**src/rtl/alu_result_queue_if.sv**
```systemverilog
// Handshake bundle between the ALU result producers, the result queue and writeback.
interface alu_result_queue_if;
  logic        in_valid;
  logic        in_ready;
  logic [11:0] in_word;
  logic        out_valid;
  logic        out_ready;
  logic [1:0]  out_tag;
  logic [3:0]  out_aux;
  logic [5:0]  out_data;
  logic        out_zero;

  modport slave (
    input  in_valid, in_word, out_ready,
    output in_ready, out_valid, out_tag, out_aux, out_data, out_zero
  );

  modport master (
    output in_valid, in_word, out_ready,
    input  in_ready, out_valid, out_tag, out_aux, out_data, out_zero
  );
endinterface

```
**src/rtl/alu_result_queue.sv**
```systemverilog
// Sanitising FIFO for ALU result words, with head zero flag and shift-result counter.
// Latency: a push into an empty queue is visible on out_* the following cycle.
// Backpressure: in_ready = !full; a full queue refuses pushes even while popping.
module alu_result_queue #(
  parameter int DEPTH = 4,
  parameter int CNT_W = 8
) (
  input  logic                    clk,
  input  logic                    rst_n,
  alu_result_queue_if.slave       bus,
  output logic [$clog2(DEPTH):0]  level,
  output logic [CNT_W-1:0]        shift_cnt
);
  localparam int PTR_W = $clog2(DEPTH);
  localparam int LVL_W = PTR_W + 1;

  typedef struct packed {
    logic [1:0] tag;
    logic [3:0] aux;
    logic [5:0] data;
    logic       zero;
  } entry_t;

  entry_t           mem [DEPTH];
  entry_t           in_entry;
  entry_t           head;
  logic [PTR_W-1:0] wr_ptr;
  logic [PTR_W-1:0] rd_ptr;
  logic             full;
  logic             empty;
  logic             push;
  logic             pop;
  logic             is_shift;

  assign full     = (level == LVL_W'(DEPTH));
  assign empty    = (level == '0);
  assign push     = bus.in_valid && !full;
  assign pop      = bus.out_ready && !empty;
  assign is_shift = (bus.in_word[11:10] == 2'b01);

  // Shift-class aux is undefined upstream; force it to zero so nothing unknown is stored.
  always_comb begin
    in_entry      = '0;
    in_entry.tag  = bus.in_word[11:10];
    in_entry.aux  = is_shift ? 4'b0000 : bus.in_word[9:6];
    in_entry.data = bus.in_word[5:0];
    in_entry.zero = (bus.in_word[5:0] == 6'd0);
  end

  always_ff @(posedge clk) begin
    if (push) begin
      mem[wr_ptr] <= in_entry;
    end
  end

  always_ff @(posedge clk or negedge rst_n) begin
    if (!rst_n) begin
      wr_ptr    <= '0;
      rd_ptr    <= '0;
      level     <= '0;
      shift_cnt <= '0;
    end else begin
      if (push) begin
        wr_ptr <= wr_ptr + 1'b1;
      end
      if (pop) begin
        rd_ptr <= rd_ptr + 1'b1;
      end
      case ({push, pop})
        2'b10:   level <= level + 1'b1;
        2'b01:   level <= level - 1'b1;
        default: level <= level;
      endcase
      if (push && is_shift && (shift_cnt != '1)) begin
        shift_cnt <= shift_cnt + 1'b1;
      end
    end
  end

  // Gating on empty keeps stale storage off the bus, including while reset is held.
  assign head          = empty ? '0 : mem[rd_ptr];
  assign bus.in_ready  = !full;
  assign bus.out_valid = !empty;
  assign bus.out_tag   = head.tag;
  assign bus.out_aux   = head.aux;
  assign bus.out_data  = head.data;
  assign bus.out_zero  = head.zero;
endmodule

```
**src/flat_wrapper.sv**
```systemverilog
// flat-port wrapper written by rule: the top's interface ports become plain ports
module alu_result_queue_flat 
#(
  parameter int DEPTH = 4,
  parameter int CNT_W = 8
)
  (clk, rst_n, level, shift_cnt, bus_in_valid, bus_in_word, bus_out_ready, bus_in_ready, bus_out_valid, bus_out_tag, bus_out_aux, bus_out_data, bus_out_zero);
  alu_result_queue_if bus_i ();
  input  logic clk;
  input  logic rst_n;
  output logic [$clog2(DEPTH):0] level;
  output logic [CNT_W-1:0] shift_cnt;
  input wire logic [$bits(bus_i.in_valid)-1:0] bus_in_valid;
  input wire logic [$bits(bus_i.in_word)-1:0] bus_in_word;
  input wire logic [$bits(bus_i.out_ready)-1:0] bus_out_ready;
  output wire logic [$bits(bus_i.in_ready)-1:0] bus_in_ready;
  output wire logic [$bits(bus_i.out_valid)-1:0] bus_out_valid;
  output wire logic [$bits(bus_i.out_tag)-1:0] bus_out_tag;
  output wire logic [$bits(bus_i.out_aux)-1:0] bus_out_aux;
  output wire logic [$bits(bus_i.out_data)-1:0] bus_out_data;
  output wire logic [$bits(bus_i.out_zero)-1:0] bus_out_zero;
  assign bus_i.in_valid = bus_in_valid;
  assign bus_i.in_word = bus_in_word;
  assign bus_i.out_ready = bus_out_ready;
  assign bus_in_ready = bus_i.in_ready;
  assign bus_out_valid = bus_i.out_valid;
  assign bus_out_tag = bus_i.out_tag;
  assign bus_out_aux = bus_i.out_aux;
  assign bus_out_data = bus_i.out_data;
  assign bus_out_zero = bus_i.out_zero;
  alu_result_queue #(.DEPTH(DEPTH), .CNT_W(CNT_W)) u_core (.clk(clk), .rst_n(rst_n), .bus(bus_i), .level(level), .shift_cnt(shift_cnt));
endmodule
```
**config.mk**
```make
export PLATFORM = asap7
export DESIGN_NAME = alu_result_queue_flat
export DESIGN_NICKNAME = d
export VERILOG_FILES = /design/src/rtl/alu_result_queue_if.sv /design/src/rtl/alu_result_queue.sv /design/src/flat_wrapper.sv
export SDC_FILE = /design/constraint.sdc
export NUM_CORES = 1
export LEC_CHECK = 0
export BUFFER_PORTS_ARGS = -buffer_cell BUFx4_ASAP7_75t_R
export CAP_MARGIN = 20
export CORE_MARGIN = 0.5
export CORE_UTILIZATION = 47
export CORNER = WC
export DETAILED_ROUTE_END_ITERATION = 7
export GPL_ROUTABILITY_DRIVEN = 0
export PLACE_DENSITY = 0.71
export SLEW_MARGIN = 20
export SYNTH_ARGS = -nofsm -noshare
export SYNTH_HDL_FRONTEND = slang
export SYNTH_SLANG_ARGS = --single-unit
```
**constraint.sdc**
```tcl
# times in ps, capacitances in fF
create_clock -name clk -period 336 [get_ports clk]
set_input_delay 33.6 -clock clk [delete_from_list [all_inputs] [get_ports clk]]
set_output_delay 33.6 -clock clk [all_outputs]
set_load 3 [all_outputs]
```
* After elaboration in Yosys (flattened, before gate mapping) *
Memories as Yosys holds them, arrays and structs flattened.
Cells that the tools add are included.

storage, ports and cells
  bits in writable memories = 52
  bits in latches = 0
  memories = 1
  ROM bits = 0
  register bits after elaboration = 15
  output and inout port bits = 26

memories
  memory      depth  width  read ports  clocked after Yosys merged registers in  write ports  RTL line                RTL
  u_core.mem  4      13     1           0                                        1            alu_result_queue.sv:24  entry_t mem [DEPTH];

cells by class
  equality and inequality tests = 5
  bitwise logic cells = 0
  reduce and logical (&&, ||, !) cells = 9
  mux-type cells = 5
  multiply operators = 0
  $add $sub $neg = 5
  shift operators = 0
  divide/modulo/power cells = 0
  magnitude comparators = 0

operators with widths
  operator                                                               number
  13-bit 2-to-1 mux                                                      1
  8-bit by 1-bit adder with 8-bit output, second input constant          1
  8-bit != test, second input constant                                   1
  6-bit logical NOT                                                      1
  3-bit one-hot mux with 2 select lines                                  1
  2-bit by 1-bit adder with 2-bit output, second input constant          2
  2-bit by 1-bit equality test with 1-bit output, second input constant  2
  1-bit logical AND                                                      4
  4-bit 2-to-1 mux                                                       1
  3-bit by 1-bit adder with 3-bit output, second input constant          1
  3-bit equality test, second input constant                             1
  3-bit logical NOT                                                      1
  3-bit by 1-bit subtractor with 3-bit output, second input constant     1
  2-bit equality test, second input constant                             1
  1-bit logical NOT                                                      2
  1-bit 2-to-1 mux                                                       2
  2-bit nonzero test                                                     1

* Longest topological paths before layout *
Gate-level depths: netlist (run 1).

  word-level depth = 5
  mapped depth = 7

* Least setup slack after synthesis (run 1) *
OpenSTA, ideal clock, no wires.

  path kind = reg-to-output
  from = register u_core.rd_ptr[0]
  to = output port bus_out_aux[0]
  data required time = 302.4 ps
  setup slack = -34.6 ps
  arrival = 337.0 ps
  stages on the path, launching flop included = 6
  path buffers = 1
  cells stage by stage = DFFASRHQNx1 INVx1 BUFx2 NAND2x1 OA211x2 OA21x2

between the ends
  word-level cells in the longest chain between the ends = 2

RTL lines
  item                      RTL line                RTL
  start: declaration        alu_result_queue.sv:28  logic [PTR_W-1:0] rd_ptr;
  start signal: assignment  alu_result_queue.sv:67  rd_ptr <= rd_ptr + 1'b1;
  memory 4 x 13 bit         -
  13-bit 2-to-1 mux         alu_result_queue.sv:81  assign head = empty ? '0 : mem[rd_ptr];
  end: declaration          flat_wrapper.sv:19      output wire logic [$bits(bus_i.out_aux)-1:0] bus_out_aux;

No other way between the ends.

* Final worst setup path (run 1) *
  from = register u_core.rd_ptr[0]
  to = output port bus_out_tag[0]

between the ends
  word-level cells in the longest chain between the ends = 2

RTL lines
  item               RTL line                RTL
  memory 4 x 13 bit  -
  13-bit 2-to-1 mux  alu_result_queue.sv:81
  end: declaration   flat_wrapper.sv:18      output wire logic [$bits(bus_i.out_tag)-1:0] bus_out_tag;

No other way between the ends.

==> results of run 1 <==
repair_timing:
| item | CTS | global route |
|---|---|---|
| gates resized for setup | 105 | 45 |
| hold buffers | 15 | 8 |
| hold endpoints to repair | 48 | 14 |
| setup buffers | 25 | 17 |
| cloned | 5 | 2 |
| setup endpoints to repair | 73 | 89 |
| pin swaps | 46 | 17 |
cell type report:
cell class                 instances  area (µm²)  area share (%)
clock inverter                     2      0.1458          0.2128
inverter                          47       2.318           3.383
sequential                        67       20.85           30.43
tap                               74       2.158           3.149
multi-input combinational        231       24.14           35.23
tie                               15      0.6561          0.9574
clock buffer                      14       1.064           1.553
timing repair buffer             152       17.19           25.09
state kept, by name, indices dropped and copies added (netlist names):
signal,count
u_core.level,3
u_core.rd_ptr,2
u_core.wr_ptr,2
u_core.shift_cnt,8
u_core.mem,52
power breakdown:
group	total, µW	internal, µW	switching (µW)
logic	848	500	347
registers	390	335	54.7
clock network	100	36.1	63.9
worst max-delay path, cell delays in order (launching register included):
cell and delay [ps]:
DFFASRHQNx1 103, BUFx6f 41, INVx5 15, BUFx6f 29
NAND2x1 14, OA211x2 55, OA21x2 39, BUFx6f 28
cell usage after synthesis:
cell type	n	area (µm²)
OA211x2	31	3.616
AO21x2	1	0.1021
BUFx3	3	0.2624
AND3x1	19	1.662
AO32x1	1	0.1166
TIEHIx1	1	0.04374
NAND2x1	29	2.537
AND4x1	6	0.6124
BUFx12f	2	0.5249
INVx1	47	2.056
OR2x4	1	0.1166
OR5x1	2	0.2333
XNOR2x2	11	1.764
OAI21x1	1	0.1166
AOI22x1	1	0.1458
AO21x1	52	4.549
BUFx4f	1	0.1166
NAND2x2	1	0.1458
NAND3x1	1	0.1604
OR3x1	4	0.3499
OA21x2	16	1.633
AND2x2	7	0.6124
DFFHQNx1	52	15.16
DFFASRHQNx1	15	5.686
OR4x1	6	0.6124
AOI21x1	2	0.2333
OR2x2	1	0.08748
NOR2x1	32	2.799
BUFx6f	6	0.8748
AND4x2	4	0.4666
BUFx8	2	0.3499
BUFx2	10	0.7290
AO222x2	1	0.1750
metal layers:
metal  GRT usage [%]  vias to the layer above  wire length (µm)
M5             3.700                        0                30
M7                 0                        -                 0
M6                 0                        0                 0
M3             21.33                      238               543
M4             2.766                       41               124
M1                 -                     1538                 -
M2             24.60                     2048               376
worst min path at each step:
stage	startpoint	endpoint	slack (ps)	cells after the start
3_5_place_dp	rst_n	u_core.shift_cnt[2]$_DFFE_PN0P_	47	1
6_report	bus_out_ready	u_core.level[2]$_DFFE_PN0P_	10	4
4_1_cts	bus_in_word[2]	u_core.mem[3][3]$_DFFE_PP_	2	3
5_1_grt	bus_out_ready	u_core.level[2]$_DFFE_PN0P_	2	4
2_1_floorplan	rst_n	u_core.level[0]$_DFFE_PN0P_	5	0
3_3_place_gp	rst_n	u_core.shift_cnt[2]$_DFFE_PN0P_	46	1
stage by stage:
stage	hold WS, ps	instances	setup slack, ps
5_1_grt	1.847	602	-136.1
6_report	10.42	602	-118.6
4_1_cts	2.037	580	-118.1
3_3_place_gp	46.11	519	-24.71
2_1_floorplan	5.352	383	-30.24
3_5_place_dp	46.77	519	-29.43
logic make-up after synthesis:
| kind of cell | after synthesis | synth area share [%] |
|---|---|---|
| other cells | 1 | 0.08990 |
| xor+xnor | 11 | 3.626 |
| buf+inv | 71 | 10.10 |
| simple gates | 113 | 21.37 |
| compound gates | 106 | 21.97 |
| flops | 67 | 42.85 |
==> results.md, run 1 <==
- I/O pin count: 42
- Cell variety after synth: 33
- Drt drc: 0
- Row Count: 37
- CP max FO: 8
- Share of cells above drive strength 1: 50.57%
- Core footprint: 100.9 µm²
- Final WS setup: -118.6 ps
- Pwr Total: 1338 µW
- GR Overflow Total: 0
- Cts bufs inserted: 9
- Seq/Total Area, Yosys: a little over two fifths
- Die Height: between 10 and 15 µm
- Remaining antenna violation count: 0
- Width of the die: 11.17 µm
- Status: finished, violations left
- Total of max-cap violations: 0
- R2R cell count: 8
- Crit path capture: bus_out_tag[0]
- DR vias: 3865
- Synthesized flop and latch total: 67
- Fmax: 2.200 GHz
- Yosys warns: 1
- Most common cell after layout, fill and taps aside: BUFx6f
- Worst setup EP type: primary output
- CTS tree: done
- Initial drt markers: 96
- Total GRT Usage: 10.70%
- Wire per inst: 1.784 µm
- Drt pass-1 iters: 3
- Crit Reg-Reg Startpoint: u_core.level[0]$_DFFE_PN0P_
- Critical Path RT: a little over 300 ps
- Area growth syn-to-layout: 40.85%
- Average size of a mapped cell: ~0.13 µm²
- Leak: between 0.8 and 0.9 µW
- PortBufs: 41
- Initial Util: 48.23%
- Worst-path clk slew: 51 ps
- DP HPWL: roughly 640 µm
- Post-Synthesis Cells: 369
- Htree depth: 3
- Routed wire length: 1.074 mm
- Final design utilization: 67.93%
- Tmin final: 454.6 ps
- Vias in the first global route: approximately 3600
- Max Buffers Root-to-Sink: 2
- Post-DP Area: 58.01 µm²
- DIE AREA: about 120 µm²
- Relative slew slack: slightly below 70%
- Largest net degree at the start of global routing: 17
- Pwr/cell area: 19530 nW/µm²
- Design Area, Final: between 60 and 70 µm²
- Final setup fails: 84
- Filler cells: 482
- Max-slew violation count: 0
- Failing checks: negative setup slack
- Peak supply drop: 8.219 mV
- Antenna cell count: 0
- R2r setup slk: -73 ps
- Fin crit share: 135.3%
- WS Path Type: register to primary output
- Number of vias per cell: 6.420
- Hold Path Class: input pin to register
- Sum Neg Setup Slack: -4796 ps
- Setup Skew: between 8 and 9 ps
- Arrival time worst endpoint: 421 ps
- Setup crit start: u_core.rd_ptr[0]$_DFFE_PN0P_
- RSZ-0062 raised after global routing: yes
- Final hold vios: 0
- Skew-Pair Late Insertion Delay: 95 ps
- Worst-margin pin slew: 101.1 ps
- Clk sinks: 67
- First-pass GRT wire length: 1.659 mm
- Synthesized area: 48.65 µm²
- Startpoint types: register
- Layout Nets: between 500 and 600
- CTS root buffer: BUFx2
- Most frequent cells in the layout: BUFx6f, BUFx2, AO21x1, DFFHQNx1, INVx1
- Capturing point of the worst reg2reg path: u_core.shift_cnt[5]$_DFFE_PN0P_
(Power assumes the default switching activity.)
==> run 2, diff against run 1 <==
--- a/config.mk
+++ b/config.mk
@@ -12,7 +12,9 @@
 export CORNER = WC
 export DETAILED_ROUTE_END_ITERATION = 7
 export GPL_ROUTABILITY_DRIVEN = 0
+export HOLD_SLACK_MARGIN = 2.0
 export PLACE_DENSITY = 0.71
+export SKIP_LAST_GASP = 1
 export SLEW_MARGIN = 20
 export SYNTH_ARGS = -nofsm -noshare
 export SYNTH_HDL_FRONTEND = slang
==> run 2 against run 1 <==
Net effect:
- count of clock-buffer cells in the layout is the same
- largest power group unchanged
- register-to-register slack gained 24 ps
- clock skew is essentially flat
- highest routed layer unchanged
- setup slack gained 0.14 ps
- the flow still finishes with violations (negative setup slack)
- combinational power shrank 2%
==> results.md, run 2 (synthesis results as in run 1) <==
- Clk sinks: 67 (unchanged)
- PortBufs: 41 (unchanged)
- Peak supply drop: 8.294 mV (was 8.219 mV)
- Initial drt markers: 111 (was 96)
- Worst setup EP type: primary output (unchanged)
- GR Overflow Total: 0 (unchanged)
- CP max FO: 7 (was 8)
- Most frequent cells in the layout: BUFx2, BUFx6f, AO21x1, DFFHQNx1, INVx1 (was BUFx6f, BUFx2, AO21x1, DFFHQNx1, INVx1)
- Initial Util: 48.23% (unchanged)
- Wire per inst: 1.778 µm (was 1.784 µm)
- Remaining antenna violation count: 0 (unchanged)
- Vias in the first global route: 3580 (was 3574)
- Max-slew violation count: 0 (unchanged)
- CTS root buffer: BUFx2 (unchanged)
- Htree depth: 3 (unchanged)
- Fmax: 2.200 GHz (about the same)
- GR peak layer: M2 (unchanged)
- Failing checks: negative setup slack (unchanged)
- Slowest cell delay on critical path: 103 ps (about the same)
- Final WS setup: -118.5 ps (was -118.6 ps)
- CP most frequent cell: BUFx6f (unchanged)
- Worst-margin pin slew: 100.9 ps (was 101.1 ps)
- Fin crit share: 135.3% (about the same)
- Post-DP Area: 58.01 µm² (unchanged)
- WS Path Type: register to primary output (unchanged)
- Filler cells: 489 (was 482)
- Reg with most FFs: u_core.mem (unchanged)
- Arrival time worst endpoint: 421 ps (about the same)
- Critical Path RT: 302 ps (about the same)
- Skew-Pair Late Insertion Delay: 95 ps (about the same)
- Final setup fails: 83 (was 84)
- M4 usage: 2.766% (unchanged)
- CTS tree: done (unchanged)
- Row Count: 37 (unchanged)
- Share of cells above drive strength 1: 51.90% (was 50.57%)
- Max Buffers Root-to-Sink: 2 (unchanged)
- Cts bufs inserted: 9 (unchanged)
- Hold Path Class: input pin to register (unchanged)
- Final hold vios: 0 (unchanged)
- Most common cell after layout, fill and taps aside: BUFx2 (was BUFx6f)
- Pwr/cell area: 19480 nW/µm² (was 19530 nW/µm²)
- Die Height: 11.17 µm (unchanged)
- M2 GRT Util: 24.41% (was 24.60%)
- Antenna cell count: 0 (unchanged)
- DIE AREA: 124.9 µm² (unchanged)
- Width of the die: 11.17 µm (unchanged)
- RSZ-0062 raised after global routing: yes (unchanged)
- M3 usage: 21.43% (was 21.33%)
- Layout Nets: 537 (was 539)
- Core footprint: 100.9 µm² (unchanged)
- Final design utilization: 67.55% (was 67.93%)
- Worst-path clk slew: 50 ps (was 51 ps)
- DP HPWL: 640.3 µm (unchanged)
- Area growth syn-to-layout: 40.07% (was 40.85%)
- Relative slew slack: 68.46% (was 68.40%)
- Setup Skew: 8.074 ps (was 8.060 ps)
- Total GRT Usage: 10.69% (was 10.70%)
- First-pass GRT wire length: 1.656 mm (was 1.659 mm)
- Worst path slowest cell: DFFASRHQNx1 (unchanged)
- Number of vias per cell: 6.520 (was 6.420)
- Leak: 0.8836 µW (was 0.8981 µW)
- Routed wire length: 1.067 mm (was 1.074 mm)
- Crit-path cells: BUFx6f -> INVx5 -> BUFx6f -> NAND2x1 -> OA211x2 -> OA21x2 -> BUFx6f (unchanged)
- I/O pin count: 42 (unchanged)
- DR vias: 3912 (was 3865)
- Design Area, Final: 68.15 µm² (was 68.53 µm²)
- Status: finished, violations left (unchanged)
- Tmin final: 454.5 ps (was 454.6 ps)
- Startpoint types: register (unchanged)
- Drt pass-1 iters: 3 (unchanged)
- Largest registers: u_core.mem x52, u_core.shift_cnt x8, u_core.level x3 (unchanged)
- Largest net degree at the start of global routing: 17 (unchanged)
- Total of max-cap violations: 0 (unchanged)
- Drt drc: 0 (unchanged)
- Largest register FFs: 52 (unchanged)
run 2: cell count changes in the layout (fill, tap and decap cells not counted), moves of 2 or more:
cell	delta
NOR2x2	+8
NOR2x1	-8
BUFx12f	-2
BUFx6f	-3
BUFx2	+3
run 2: where the power goes:
part	leakage, µW	internal [µW]	switching, µW
clock	0.0163	36.1	64.4
sequential	0.191	335	57.8
combinational	0.677	488	345
run 2: repair_timing:
| action | CTS | global route |
|---|---|---|
| setup endpoints to repair | 73 | 89 |
| hold buffers | 15 | 8 |
| resized for setup | 94 | 55 |
| setup buffers | 25 | 16 |
| pin swaps | 32 | 19 |
| endpoints found under the hold margin | 53 | 14 |
| gates cloned | 5 | 3 |
run 2: metal layers:
| metal | share of wire, % | vias to the layer above | routed length [µm] |
|---|---|---|---|
| M1 | - | 1534 | - |
| M2 | 36 | 2112 | 385 |
| M3 | 50 | 221 | 533 |
| M4 | 11 | 45 | 114 |
| M5 | 3.2 | 0 | 34 |
| M6 | 0 | 0 | 0 |
| M7 | 0 | - | 0 |
run 2: area by class of cell:
type / instances / area, µm² / area share, %
tie: 15 / 0.6561 / 0.9628
inverter: 47 / 2.304 / 3.380
timing repair buffer: 150 / 16.48 / 24.18
clock inverter: 2 / 0.1458 / 0.2139
tap: 74 / 2.158 / 3.166
clock buffer: 14 / 1.064 / 1.562
sequential: 67 / 20.85 / 30.59
multi-input combinational: 231 / 24.49 / 35.94
run 2: path summary, 6_finish.rpt:
kind / slack, ps / endpoint / start / depth (start not counted)
max in group asynchronous: 282 / u_core.wr_ptr[0]$_DFFE_PN0P_ / rst_n / 4
min reg2reg: 83 / u_core.mem[2][0]$_DFFE_PP_ / u_core.mem[2][0]$_DFFE_PP_ / 1
min: 9 / u_core.level[2]$_DFFE_PN0P_ / bus_out_ready / 4
max reg2reg: -49 / u_core.mem[2][10]$_DFFE_PP_ / u_core.level[1]$_DFFE_PN0P_ / 7
min in group asynchronous: 15 / u_core.shift_cnt[2]$_DFFE_PN0P_ / rst_n / 4
max: -118 / bus_out_aux[1] / u_core.rd_ptr[0]$_DFFE_PN0P_ / 7
run 2: worst max-delay path, delay by kind of cell (launching register included):
| kind | cells | cell delay [ps] |
|---|---|---|
| AOI/OAI and AO/OA | 2 | 94 |
| buffers and inverters | 4 | 112 |
| DFF | 1 | 103 |
| and+or+nand+nor | 1 | 14 |
run 2: per-stage QoR:
step	total power (µW)	hold WS, ps	cells	TNS [ps]	setup WS (ps)
2_1_floorplan	887.1	5.352	383	-885.5	-30.24
3_5_place_dp	1044	46.77	519	-749.3	-29.43
3_3_place_gp	1038	46.11	519	-654.4	-24.71
6_report	1327	9.252	600	-3584	-118.5
5_1_grt	1372	-1.017	600	-4386	-136.8
4_1_cts	1282	2.037	580	-2974	-123.0
